--- src/rtl/instr_encoder.sv ---
// Encodes symbolic instruction requests into 16-bit control-unit words and
// streams them into instruction memory, rejecting requests that cannot be encoded.
module instr_encoder #(
  parameter int DEPTH  = 256,
  parameter int ADDR_W = 8
) (
  input  logic              clk,
  input  logic              reset,
  input  logic              flush,
  input  logic              req_valid,
  output logic              req_ready,
  input  logic [2:0]        req_kind,
  input  logic [2:0]        req_alu_sel,
  input  logic [2:0]        req_rs,
  input  logic [2:0]        req_rt,
  input  logic [2:0]        req_rd,
  input  logic [11:0]       req_imm,
  output logic              imem_we,
  output logic [ADDR_W-1:0] imem_addr,
  output logic [15:0]       imem_wdata,
  output logic              err_valid,
  output logic [1:0]        err_code,
  output logic [ADDR_W:0]   word_count,
  output logic              full
);

  localparam logic [ADDR_W:0] DEPTH_C = (ADDR_W+1)'(DEPTH);

  function automatic logic [15:0] encode_word(
    input logic [2:0]  kind,
    input logic [2:0]  sel,
    input logic [2:0]  rs,
    input logic [2:0]  rt,
    input logic [2:0]  rd,
    input logic [11:0] imm
  );
    logic [15:0] word;
    case (kind)
      3'd0:    word = {4'b0000, rs, rt, imm[5:0]};
      3'd1:    word = {4'b0001, rs, rt, imm[5:0]};
      3'd2:    word = {4'b0010 + {1'b0, sel}, rs, rt, rd, 3'b000};
      3'd3:    word = {4'b1011, rs, rt, imm[5:0]};
      3'd4:    word = {4'b1100, rs, rt, imm[5:0]};
      3'd5:    word = {4'b1101, imm};
      default: word = 16'h0000;
    endcase
    return word;
  endfunction

  logic              accept_s;
  logic              full_s;
  logic              imm_ok_s;
  logic              needs_imm_s;
  logic [1:0]        reject_code_s;
  logic              we_r;
  logic [ADDR_W-1:0] addr_r;
  logic [15:0]       wdata_r;
  logic              errv_r;
  logic [1:0]        code_r;
  logic [ADDR_W:0]   count_r;

  assign full_s   = (count_r == DEPTH_C);
  assign accept_s = req_valid && req_ready;

  // Request classification: illegal kind outranks an out-of-range offset
  always_comb begin
    reject_code_s = 2'd0;
    imm_ok_s      = ($signed(req_imm) >= -12'sd32) && ($signed(req_imm) <= 12'sd31);
    needs_imm_s   = (req_kind == 3'd0) || (req_kind == 3'd1) ||
                    (req_kind == 3'd3) || (req_kind == 3'd4);
    if (req_kind > 3'd5) begin
      reject_code_s = 2'd1;
    end else if (needs_imm_s && !imm_ok_s) begin
      reject_code_s = 2'd2;
    end else begin
      reject_code_s = 2'd0;
    end
  end

  // Single output stage plus the accepted-word counter
  always_ff @(posedge clk) begin
    if (reset) begin
      we_r    <= 1'b0;
      addr_r  <= '0;
      wdata_r <= 16'h0000;
      errv_r  <= 1'b0;
      code_r  <= 2'd0;
      count_r <= '0;
    end else begin
      we_r   <= accept_s && (reject_code_s == 2'd0);
      errv_r <= accept_s && (reject_code_s != 2'd0);
      if (accept_s && (reject_code_s == 2'd0)) begin
        addr_r  <= count_r[ADDR_W-1:0];
        wdata_r <= encode_word(req_kind, req_alu_sel, req_rs, req_rt, req_rd, req_imm);
      end
      if (accept_s && (reject_code_s != 2'd0)) begin
        code_r <= reject_code_s;
      end
      if (flush) begin
        count_r <= '0;
      end else if (accept_s && (reject_code_s == 2'd0)) begin
        count_r <= count_r + (ADDR_W+1)'(1);
      end
    end
  end

  // A reset landing on the cycle after an accept must suppress that write
  assign imem_we    = we_r && !reset;
  assign err_valid  = errv_r && !reset;
  assign imem_addr  = addr_r;
  assign imem_wdata = wdata_r;
  assign err_code   = code_r;
  assign word_count = count_r;
  assign full       = full_s;
  assign req_ready  = !full_s && !flush;

endmodule

--- config.mk ---
export PLATFORM = asap7
export DESIGN_NAME = instr_encoder
export DESIGN_NICKNAME = d
export VERILOG_FILES = /design/src/rtl/instr_encoder.sv
export SDC_FILE = /design/constraint.sdc
export NUM_CORES = 1
export LEC_CHECK = 0
export BUFFER_PORTS_ARGS = -buffer_cell BUFx2_ASAP7_75t_R
export CORE_ASPECT_RATIO = 1.2
export CORE_MARGIN = 1
export CORE_UTILIZATION = 25
export CORNER = TC
export DETAILED_ROUTE_END_ITERATION = 10
export SLEW_MARGIN = 40
export SYNTH_ARGS = -nofsm -noshare
export SYNTH_HDL_FRONTEND = slang
export SYNTH_SLANG_ARGS = --single-unit
--- constraint.sdc ---
# times in ps, capacitances in fF
create_clock -name clk -period 310 [get_ports clk]
set_input_delay 46.5 -clock clk [delete_from_list [all_inputs] [get_ports clk]]
set_output_delay 46.5 -clock clk [all_outputs]
set_load 3 [all_outputs]
# ---- Word-level counts from Yosys, hierarchy flattened
# Index checks and enable logic that the tools add are counted.
dict set report totals {
  input_bits 31
  output_inout_bits 39
  regBits 37
}
dict set report classes {
  n_eq_ne 6
  add_sub_neg 2
  magnitude_cmp 3
  reduce_logical 19
  mux 3
}
# operator n
set op_table {}
lappend op_table {{$pmux W16 S6} 1}
lappend op_table {{$ge A12 B6 Y1 const B} 1}
lappend op_table {{$le A12 B6 Y1 const B} 1}
lappend op_table {{$add A9 B1 Y9 const B} 1}
lappend op_table {{$eq A9 B9 Y1 const B} 1}
lappend op_table {{$logic_and A1 B1 Y1} 8}
lappend op_table {{$eq A3 B2 Y1 const B} 2}
lappend op_table {{$eq A3 B3 Y1 const B} 2}
lappend op_table {{$add A2 B3 Y4 const A} 1}
lappend op_table {{$logic_not A1 Y1} 4}
lappend op_table {{$mux W2} 2}
lappend op_table {{$eq A3 B1 Y1 const B} 1}
lappend op_table {{$gt A3 B3 Y1 const B} 1}
lappend op_table {{$logic_not A3 Y1} 1}
lappend op_table {{$logic_or A1 B1 Y1} 3}
lappend op_table {{$logic_not A2 Y1} 1}
lappend op_table {{$reduce_bool A2 Y1} 1}
lappend op_table {{$reduce_or A2 Y1} 1}

# ---- Longest topological paths before layout
# Gate-level depths: netlist (run 1).
dict set report depth {
  depth_word 9
  depth_mapped 6
}

# ---- Worst setup path after synthesis (run 1)
# No wires, ideal clock.
dict set report synth_path {
  kind {flip-flop to flip-flop}
  start {register count_r[5] (netlist: word_count[5])}
  end {register wdata_r[10] (netlist: imem_wdata[10])}
  stages_incl_launch_ff 7
  t_arrival_ps 264.7
  setup_ps 18.8
  path_slack_ps 26.4
  cell_sequence {DFFHQNx1 > AND4x1 > AND5x2 > OR3x1 > OA21x2 > BUFx3 > AO22x2}
}
dict set report synth_between {
  elab_chain_cells 5
}
# item line_no
set synth_rtl {}
lappend synth_rtl {{start, declared} 60} ;# logic [ADDR_W:0] count_r;
lappend synth_rtl {{start signal, assigned} 102} ;# count_r <= count_r + (ADDR_W+1)'(1);
lappend synth_rtl {{$eq A9 B9 Y1} 62} ;# assign full_s = (count_r == DEPTH_C);
lappend synth_rtl {{via full} 24} ;# output logic full
lappend synth_rtl {{$logic_not A1 Y1} 115} ;# assign req_ready = !full_s && !flush;
lappend synth_rtl {{$logic_and A1 B1 Y1} 115}
lappend synth_rtl {{$logic_and A1 B1 Y1} 63} ;# assign accept_s = req_valid && req_ready;
lappend synth_rtl {{$logic_and A1 B1 Y1} 92} ;# if (accept_s && (reject_code_s == 2'd0)) begin
lappend synth_rtl {{end signal, assigned} 94} ;# wdata_r <= encode_word(req_kind, req_alu_sel, req_rs, req_rt, req_rd, req_imm);
lappend synth_rtl {{end, declared} 57} ;# logic [15:0] wdata_r;
# The timed path passes the listed nets, and every way through them passes these cells.
# A chain may end at the register's enable or synchronous reset.

# ---- Worst setup path after layout (run 1)
dict set report layout_path {
  start {register count_r[3] (netlist: word_count[3])}
  end {output port req_ready}
}
dict set report layout_between {
  elab_chain_cells 3
}
# item line_no
set layout_rtl {}
lappend layout_rtl {{$eq A9 B9 Y1} 62}
lappend layout_rtl {{$logic_not A1 Y1} 115}
lappend layout_rtl {{$logic_and A1 B1 Y1} 115}
lappend layout_rtl {{end, declared} 11} ;# output logic req_ready,
# No other way between the ends.

==> reports/metrics.yaml, run 1 <==
worst_setup_path:
  critPathMaxFanout: 4
  crit_family: "simple AND/OR/NAND/NOR gates"
  cpPeakStageDelay_ps: 63
  crit_type: "reg -> out"
  cp.arrival_ps: 248
  critPathBufInv: 1
  start_kind: "flop"
  crit_path_end_kind: "output port"
  slowest_stage: "DFFHQNx1"
  crit_chain: "AND4x1, AND5x2, NOR2x1, BUFx2"
  crit_required_ps: 264
floorplanning:
  num_rows: 42
  die-area_um2: 158
  fp.dieH_um: 13.6
  die_w_um: 11.6
  core_region_area_um2: 109
  start_util_pct: 25.6
  ios: 70
final_layout:
  areaGrowthSynthToFinish_pct: 27.5
  fillCellCount: 518
  drive_gt1_share_pct: 45.2
  nets: 311
  design_area_um2: 35.6
  final_core_util_pct: 32.7
  final_cell_count_no_fill: 365
  final-seq-area_um2: 10.8
  multiInputGateArea_um2: 14.0
  num_antenna_cells: 0
logic_synthesis:
  synthTopCellsByCount: "INVx1 (46), DFFHQNx1 (37), AO22x1 (18), AO22x2 (18), AO21x1 (11)"
  syn_area_per_cell_um2: 0.134
  ys_seq_area_share_pct: 38.6
  synth-warning-count: 1
  synth_ff_type: "DFFHQNx1"
  synth-async-reset-ratio_pct: 0
  yosys.area_share.adder_pct: 0
  syn-cell-area_um2: 27.9
  synth_simple_gate_area_share_pct: 16.6
  synth-xor-area-share_pct: 0.574
  synthCells: 209
  synth_most_common_cell: "INVx1"
  synth-seq-cells: 37
  synth_comb_area_leader: "compound AO/OA/AOI/OAI gates"
  synth_compound_area_share_pct: 33.0
  synth_area_leaders: "DFFHQNx1 (39%), AO22x2 (9.4%), AO22x1 (8.5%)"
  synth_largest_area_cell: "DFFHQNx1"
  yosysUniqueCellTypes: 32
  syn-num-nets: 240
  synth_top_cell_area_share_pct: 38.6
clocking:
  cts-resized-gates: 0
  htree_num_levels: 2
  root_buffer: "BUFx4"
  clk_pin_slew_ps: 23
  clock-sinks: 37
  postCtsHoldBufs: 0
  cts_buffers: 5
  clockBufferDepth: 2
  cts_tree: "built"
  postCtsSetupBuffers: 0
  clock_latency_ps: 56
route:
  drtAntennaViolNets: 0
  wl_um: 643
  num_vias: 2169
  first_iter_violations: 65
  dr.pass1.iters: 3
  drc: 0
  viasPerCell: 5.94
  wl_per_cell_um: 1.76
place:
  hpwl_um: 506
  placed_area_um2: 34.8
  place_congestion: 0.568
  place.port_buffers: 69
  place_inst: 357
power_and_ir_drop:
  power_frac_seq_pct: 52.9
  power.switching_mw: 0.0714
  p_per_area_mw_per_mm2: 7690
  leakagePower_nw: 30.7
  irDropWorstVdd_mv: 1.82
  combinationalPowerShare_pct: 15.3
  pwr-share-clk_pct: 31.8
  p_sw_share_pct: 26.1
  internal-power_mw: 0.202
global_route:
  top_usage_layer: "M2"
  grt_max_degree: 24
  grt_pass1_vias: 2116
  grt_use_m4_pct: 1.95
  grt_pass1_wl_mm: 1.03
  gr-usage-all-layers_pct: 5.16
  m3_usage_pct: 9.65
  use_m2_pct: 10.5
  grt-ovfl-total: 0
job:
  maxCapViolCount: 0
min_path:
  hold_class: "in -> reg"
timing:
  slew_headroom_pct: 74.0
  fin_crit_ps: 295
  slew_violations: 0
  tightest_slew_ps: 83.2
  grt_setup_unrepaired: "no"
  setup_violations: 0
  whs_ps: 11.7
  hold_violations: 0
  fin_setup_tns_ps: 0
  post-route-period-util_pct: 95.1
  timing.fmax_ghz: 3.39
  skew_ps: 2.92
outcome:
  status: "finished, final reports clean"
cell families (layout without fill, tap and decap cells):
logic type	Yosys count	count (layout)
AND/OR/NAND/NOR	45	45
flip-flops	37	37
AO/OA/AOI/OAI	69	69
buffers and inverters	57	129
XOR/XNOR	1	1
registers in the layout (all words and copies together) (netlist names):
register / count
err_code: 2
word_count: 9
we_r: 1
imem_addr: 8
imem_wdata: 16
errv_r: 1
layout make-up:
class / count / area share [%]
Multi-Input combinational cell: 115 / 39.4
Sequential cell: 37 / 30.3
Timing Repair Buffer: 75 / 15.6
Tap cell: 84 / 6.88
Inverter: 46 / 5.65
Clock buffer: 7 / 1.97
Clock inverter: 1 / 0.205
metrics by stage:
stage | power (mW) | worst slack, ps
after floorplan | 0.179 | 26.4
after global placement | 0.193 | 20.0
after detailed placement | 0.193 | 20.2
after CTS | 0.276 | 13.4
after global routing | 0.282 | 5.60
final | 0.274 | 15.3
routing by layer:
layer  routed length, um  vias to the layer above  part of all wire [%]
M3                   298                      125                    46
M4                    50                       52                   7.8
M1                     -                      881                     -
M2                   240                     1111                    37
M7                     0                        -                     0
M5                    54                        0                   8.4
M6                     0                        0                     0
power groups by stage:
| stage | logic (mW) | registers (mW) | clock network (mW) |
|---|---|---|---|
| final | 0.0419 | 0.145 | 0.0870 |
| after global routing | 0.0443 | 0.145 | 0.0930 |
| after CTS | 0.0422 | 0.145 | 0.0888 |
| after detailed placement | 0.0421 | 0.151 | 0 |
| after global placement | 0.0419 | 0.151 | 0 |
| after floorplan | 0.0285 | 0.151 | 0 |
final timing paths:
kind	start	end	slack, ps	cells past startpoint
setup / recovery	word_count[3]$_SDFFE_PP0P_	req_ready	15	4
hold / removal	req_imm[2]	imem_wdata[2]$_SDFFE_PP0P_	12	2
setup reg to reg	word_count[3]$_SDFFE_PP0P_	imem_wdata[12]$_SDFFE_PP0P_	23	5
hold reg to reg	imem_wdata[14]$_SDFFE_PP0P_	imem_wdata[14]$_SDFFE_PP0P_	58	1
cell usage in the layout (no fill, tap or decap), types with 4 or more instances in the layout:
cell,instances
INVx1,46
AO22x2,18
AO21x1,11
BUFx2,70
AND3x1,6
OA211x2,4
AO31x2,4
AND2x2,7
AO32x1,5
AO22x1,18
NOR2x1,6
NAND2x1,4
DFFHQNx1,37
BUFx3,6
OR3x1,7
BUFx4,5
Note: power is estimated with default switching activity, not from simulation.
==> run 2, diff against run 1 <==
==> constraint.sdc (replaced) <==
# times in ps, capacitances in fF
create_clock -name clk -period 310 [get_ports clk]
set_input_delay 62 -clock clk [delete_from_list [all_inputs] [get_ports clk]]
set_output_delay 62 -clock clk [all_outputs]
set_load 3 [all_outputs]
==> run 2 against run 1 <==
- count of clock-buffer cells in the layout decreased by 1
- sequential cell count unchanged
- first-iteration DRC count decreased by 45%
- utilization increased by 0.13 points
- via count increased by 1.1%
- final cell count unchanged
- combinational power increased by 2%
==> reports/metrics.yaml, run 2 (synthesis gave the netlist of run 1 again) <==
worst_setup_path:
  start_kind: "flop"
  crit_required_ps: 248  # -16 ps
  crit_type: "reg -> out"
  crit_path_end_kind: "output port"
  cp.arrival_ps: 238  # -10 ps
  critPathMaxFanout: 4  # unchanged
timing:
  grt_setup_unrepaired: "no"
  slew_headroom_pct: 74.1  # +0.081 points
  tightest_slew_ps: 83.0  # -0.259 ps
  slew_violations: 0  # unchanged
  post-route-period-util_pct: 96.7  # +1.6 points
  timing.fmax_ghz: 3.34  # -1.7%
  hold_violations: 0  # unchanged
  setup_violations: 0  # unchanged
  fin_setup_tns_ps: 0  # unchanged
  fin_crit_ps: 300  # +5.04 ps
  skew_ps: 2.51  # -0.409 ps
final_layout:
  nets: 313  # +0.64%
  design_area_um2: 35.8  # +0.41%
  num_antenna_cells: 0  # unchanged
  largest_reg_flops: 16  # unchanged
  final_common_cell: "BUFx2"
  fillCellCount: 566  # +9.3%
  multiInputGateArea_um2: 14.1  # +0.73%
  final_cell_count_no_fill: 365  # unchanged
  drive_gt1_share_pct: 45.2  # unchanged
  areaGrowthSynthToFinish_pct: 28.0
  final-seq-area_um2: 10.8  # unchanged
  final_cell_mix: "BUFx2 (68), INVx1 (46), DFFHQNx1 (37), AO22x2 (18), AO22x1 (18)"
global_route:
  gr-usage-all-layers_pct: 5.10  # -0.059 points
  grt_pass1_vias: 2124  # +0.38%
  grt_pass1_wl_mm: 1.02  # -0.59%
  grt_max_degree: 24  # unchanged
  grt-ovfl-total: 0  # unchanged
floorplanning:
  num_rows: 42  # unchanged
  core_region_area_um2: 109  # unchanged
  ios: 70  # unchanged
  die-area_um2: 158  # unchanged
  fp.dieH_um: 13.6  # unchanged
  die_w_um: 11.6  # unchanged
  start_util_pct: 25.6  # unchanged
clocking:
  cts_buffers: 5  # unchanged
  clockBufferDepth: 2  # unchanged
  htree_num_levels: 2  # unchanged
  clk_pin_slew_ps: 21  # about the same
  clock_latency_ps: 54  # -2 ps
  postCtsHoldBufs: 0  # unchanged
  root_buffer: "BUFx4"
  cts_tree: "built"
  clock-sinks: 37  # unchanged
outcome:
  status: "finished, final reports clean"
place:
  place_inst: 357  # unchanged
  place.port_buffers: 69  # unchanged
  place_congestion: 0.572  # +0.79%
  placed_area_um2: 34.8  # unchanged
  hpwl_um: 511  # +0.91%
power_and_ir_drop:
  leakagePower_nw: 31.1  # +1.1%
  irDropWorstVdd_mv: 1.94  # +6.7%
  p_per_area_mw_per_mm2: 7660  # -0.27%
  p_total_mw: 0.274  # +0.14%
route:
  viasPerCell: 6.01  # +1.1%
  wl_per_cell_um: 1.82  # +3.1%
  wl_um: 663  # +3.1%
  first_iter_violations: 36  # -45%
  drc: 0  # unchanged
  drtAntennaViolNets: 0  # unchanged
  num_vias: 2192  # +1.1%
  dr.pass1.iters: 2  # -1
job:
  maxCapViolCount: 0  # unchanged
min_path:
  hold_class: "in -> reg"
[run 2: changes by cell type in the layout (fill, tap and decap cells not counted)]
| cell | delta |
|---|---|
| BUFx10 | +1 |
| OA21x2 | +1 |
| BUFx2 | -2 |
| INVx3 | -1 |
| BUFx4f | -1 |
| BUFx3 | +2 |
[run 2: stage by stage]
stage	hold WS [ps]	setup WS, ps	util (%)
final	28.4	10.2	32.8
after global routing	24.6	1.35	32.8
after CTS	26.4	6.69	32.7
after detailed placement	59.5	6.74	32.0
after global placement	62.2	9.89	32.0
after floorplan	56.5	26.4	-
[run 2: layer usage]
layer	up-vias	wire length (um)	GRT usage (%)
M2	1151	253	10.2
M1	884	-	-
M3	108	311	9.93
M4	49	44	1.70
M5	0	54	3.20
M6	0	0	0
M7	-	0	0
[run 2: layout make-up]
type                       count  share of cell area, %
multi-input combinational    116                   39.5
sequential                    37                   30.2
timing repair buffer          76                   15.8
clock buffer                   6                   2.00
tap                           84                   6.85
inverter                      46                   5.63
[run 2: what timing repair did]
| action | CTS | global route |
|---|---|---|
| gates resized for setup | 0 | 1 |
| pin swaps | 1 | 3 |
| setup buffers | 1 | 0 |
| endpoints found under the hold margin | 0 | 0 |
| setup endpoints to repair | 1 | 4 |
| gates cloned | 0 | 1 |
[run 2: worst max-delay path, cell delays in order (launching register included)]
cell      delay [ps]
DFFHQNx1          63
AND4x1            38
AND5x2            46
NOR2x1            12
BUFx3             23
[run 2: power by group]
part	switching, mW	internal, mW	leakage (nW)
registers	0.000966	0.144	8.12
logic	0.0234	0.0192	22.1
clock network	0.0437	0.0428	0.904
[run 2: path summary, 6_finish.rpt]
path	depth (start not counted)	from	slack, ps	endpoint
hold reg to reg	1	imem_wdata[14]$_SDFFE_PP0P_	60	imem_wdata[14]$_SDFFE_PP0P_
hold / removal	2	req_imm[2]	28	imem_wdata[2]$_SDFFE_PP0P_
setup / recovery	4	word_count[3]$_SDFFE_PP0P_	10	req_ready
setup reg to reg	6	word_count[6]$_SDFFE_PP0P_	14	imem_addr[7]$_SDFFE_PP0P_
==> run 3, diff against run 2 <==
--- a/config.mk
+++ b/config.mk
@@ -10,7 +10,9 @@
 export CORE_MARGIN = 1
 export CORE_UTILIZATION = 25
 export CORNER = TC
+export CTS_CLUSTER_DIAMETER = 8
 export DETAILED_ROUTE_END_ITERATION = 10
+export GPL_TIMING_DRIVEN = 0
 export SLEW_MARGIN = 40
 export SYNTH_ARGS = -nofsm -noshare
 export SYNTH_HDL_FRONTEND = slang
==> constraint.sdc (replaced) <==
# times in ps, capacitances in fF
create_clock -name clk -period 310 [get_ports clk]
set_input_delay 31 -clock clk [delete_from_list [all_inputs] [get_ports clk]]
set_output_delay 31 -clock clk [all_outputs]
set_load 3 [all_outputs]
==> run 3 against run 2 <==
- via count rose by 1.9%
- critical path depth increased by 2
- fmax rose by 1.5%
- register-to-register slack barely moved
- sequential power about the same
- design area is 2.0% higher
- die area is the same
- critical endpoint is now imem_wdata[11]$_SDFFE_PP0P_
==> reports/metrics.yaml, run 3 (synthesis gave the netlist of run 1 again) <==
outcome:
  status: "finished, final reports clean"
floorplanning:
  core_region_area_um2: 109  # unchanged
  ios: 70  # unchanged
  start_util_pct: 25.6  # unchanged
  die_w_um: 11.6  # unchanged
  die-area_um2: 158  # unchanged
  fp.dieH_um: 13.6  # unchanged
  num_rows: 42  # unchanged
worst_setup_path:
  r2r_start: "word_count[3]$_SDFFE_PP0P_"
  crit_chain: "AND4x1, AND5x2, OR3x1, OA21x2, BUFx3, AO22x2"
  start_kind: "flop"
  slowest_stage: "DFFHQNx1"
  critPathMaxFanout: 10  # +6
  cpPeakStageDelay_ps: 63  # about the same
  regToRegEndpoint: "imem_wdata[11]$_SDFFE_PP0P_"
  crit_path_end_kind: "flop"
  worst-r2r-cell-count: 6  # unchanged
  crit_type: "reg -> reg"
  cp.arrival_ps: 338  # +101 ps
  reg2reg_slack_ps: 15  # about the same
  crit_required_ps: 353  # +105 ps
timing:
  tightest_slew_ps: 55.5  # -27.5 ps
  grt_setup_unrepaired: "no"
  fin_ws_ps: 14.7  # +4.46 ps
  fin_setup_tns_ps: 0  # unchanged
  post-route-period-util_pct: 95.3  # -1.4 points
  slew_violations: 0  # unchanged
  timing.fmax_ghz: 3.39  # +1.5%
  skew_ps: 3.60  # +1.09 ps
  slew_headroom_pct: 82.7  # +8.6 points
  hold_violations: 0  # unchanged
  fin_crit_ps: 295  # -4.46 ps
  setup_violations: 0  # unchanged
global_route:
  grt-ovfl-total: 0  # unchanged
  grt_pass1_vias: 2214  # +4.2%
  gr-usage-all-layers_pct: 5.30  # +0.20 points
  grt_max_degree: 11  # -54%
  top_usage_layer: "M2"
  grt_pass1_wl_mm: 1.05  # +3.0%
  use_m2_pct: 10.6  # +0.45 points
  grt_use_m4_pct: 1.72  # +0.025 points
  m3_usage_pct: 10.2  # +0.25 points
final_layout:
  final-seq-area_um2: 10.8  # unchanged
  drive_gt1_share_pct: 46.9  # +1.7 points
  multiInputGateArea_um2: 14.0  # -0.72%
  final_core_util_pct: 33.4  # +0.64 points
  final_common_cell: "BUFx2"
  areaGrowthSynthToFinish_pct: 30.5
  final_cell_mix: "BUFx2 (81), INVx1 (46), DFFHQNx1 (37), AO22x2 (18), AO22x1 (18)"
  fillCellCount: 543  # -4.1%
  largest_reg_flops: 16  # unchanged
  num_antenna_cells: 0  # unchanged
  nets: 320  # +2.2%
clocking:
  cts_tree: "built"
  clockBufferDepth: 2  # unchanged
  clk_pin_slew_ps: 22  # about the same
  clock-sinks: 37  # unchanged
  cts_buffers: 5  # unchanged
  htree_num_levels: 2  # unchanged
  clock_latency_ps: 55  # about the same
  cts-resized-gates: 0  # unchanged
  root_buffer: "BUFx4"
route:
  num_vias: 2234  # +1.9%
  drtAntennaViolNets: 0  # unchanged
  dr.pass1.iters: 2  # unchanged
  wl_um: 666  # +0.45%
  drc: 0  # unchanged
  viasPerCell: 5.97  # -0.54%
  wl_per_cell_um: 1.78  # -2.0%
  first_iter_violations: 40  # +11%
min_path:
  worstHoldEndpoint: "imem_addr[0]$_SDFFE_PP0P_"
  hold_class: "in -> reg"
  worstHoldPathCells: 3  # +1
  hold_start: "reset"
place:
  dpl_worst_slack_ps: 11.4  # +4.63 ps
  place_congestion: 0.570  # -0.47%
  place.port_buffers: 68  # -1.4%
  hpwl_um: 527  # +3.2%
power_and_ir_drop:
  p_per_area_mw_per_mm2: 7470  # -2.5%
  leakagePower_nw: 32.0  # +3.0%
  irDropWorstVdd_mv: 2.27  # +17%
  p_total_mw: 0.272  # -0.58%
job:
  maxCapViolCount: 0  # unchanged
run 3: worst max path at each step:
stage,depth (start not counted),to,from
floorplan,6,imem_wdata[10]$_SDFFE_PP0P_,word_count[5]$_SDFFE_PP0P_
global placement,6,imem_wdata[11]$_SDFFE_PP0P_,word_count[5]$_SDFFE_PP0P_
detailed placement,6,imem_wdata[10]$_SDFFE_PP0P_,word_count[5]$_SDFFE_PP0P_
CTS,6,imem_wdata[10]$_SDFFE_PP0P_,word_count[5]$_SDFFE_PP0P_
global route,6,imem_wdata[11]$_SDFFE_PP0P_,word_count[3]$_SDFFE_PP0P_
finish,6,imem_wdata[11]$_SDFFE_PP0P_,word_count[3]$_SDFFE_PP0P_
run 3: cell type report:
class | instances | share of cell area, %
Buffer | 11 | 3.04
Clock buffer | 8 | 2.00
Inverter | 46 | 5.52
Multi-Input combinational cell | 115 | 38.5
Sequential cell | 37 | 29.6
Tap cell | 84 | 6.72
Timing Repair Buffer | 73 | 14.6
run 3: what timing repair did:
action,in CTS,in global routing
hold buffers,4,0
endpoints found under the setup margin,0,1
setup buffers,0,1
endpoints found under the hold margin,6,0
run 3: through the flow:
step                      instance area [um^2]  std cells  hold slack, ps
after floorplan                           27.9        209            41.4
after global placement                    35.3        361            58.3
after detailed placement                  35.3        361            58.6
after CTS                                 36.4        373            12.0
after global routing                      36.5        374            11.3
final                                     36.5        374            13.3
run 3: power breakdown:
group          internal [mW]  leakage [nW]  switching, mW
registers              0.144          8.12       0.000994
clock network         0.0387         0.801         0.0446
logic                 0.0206          23.1         0.0236
run 3: worst max-delay path, delay by kind of cell, from the launching register on:
kind | cells | cell delay (ps)
buf+inv | 1 | 29
simple gates | 3 | 124
flops | 1 | 63
compound gates | 2 | 64
run 3: layer usage:
metal	share of wire, %	wire [um]	up-vias
M5	9.0	60	0
M4	6.8	45	51
M2	38	253	1168
M3	46	308	117
M7	0	0	-
M1	-	-	898
M6	0	0	0
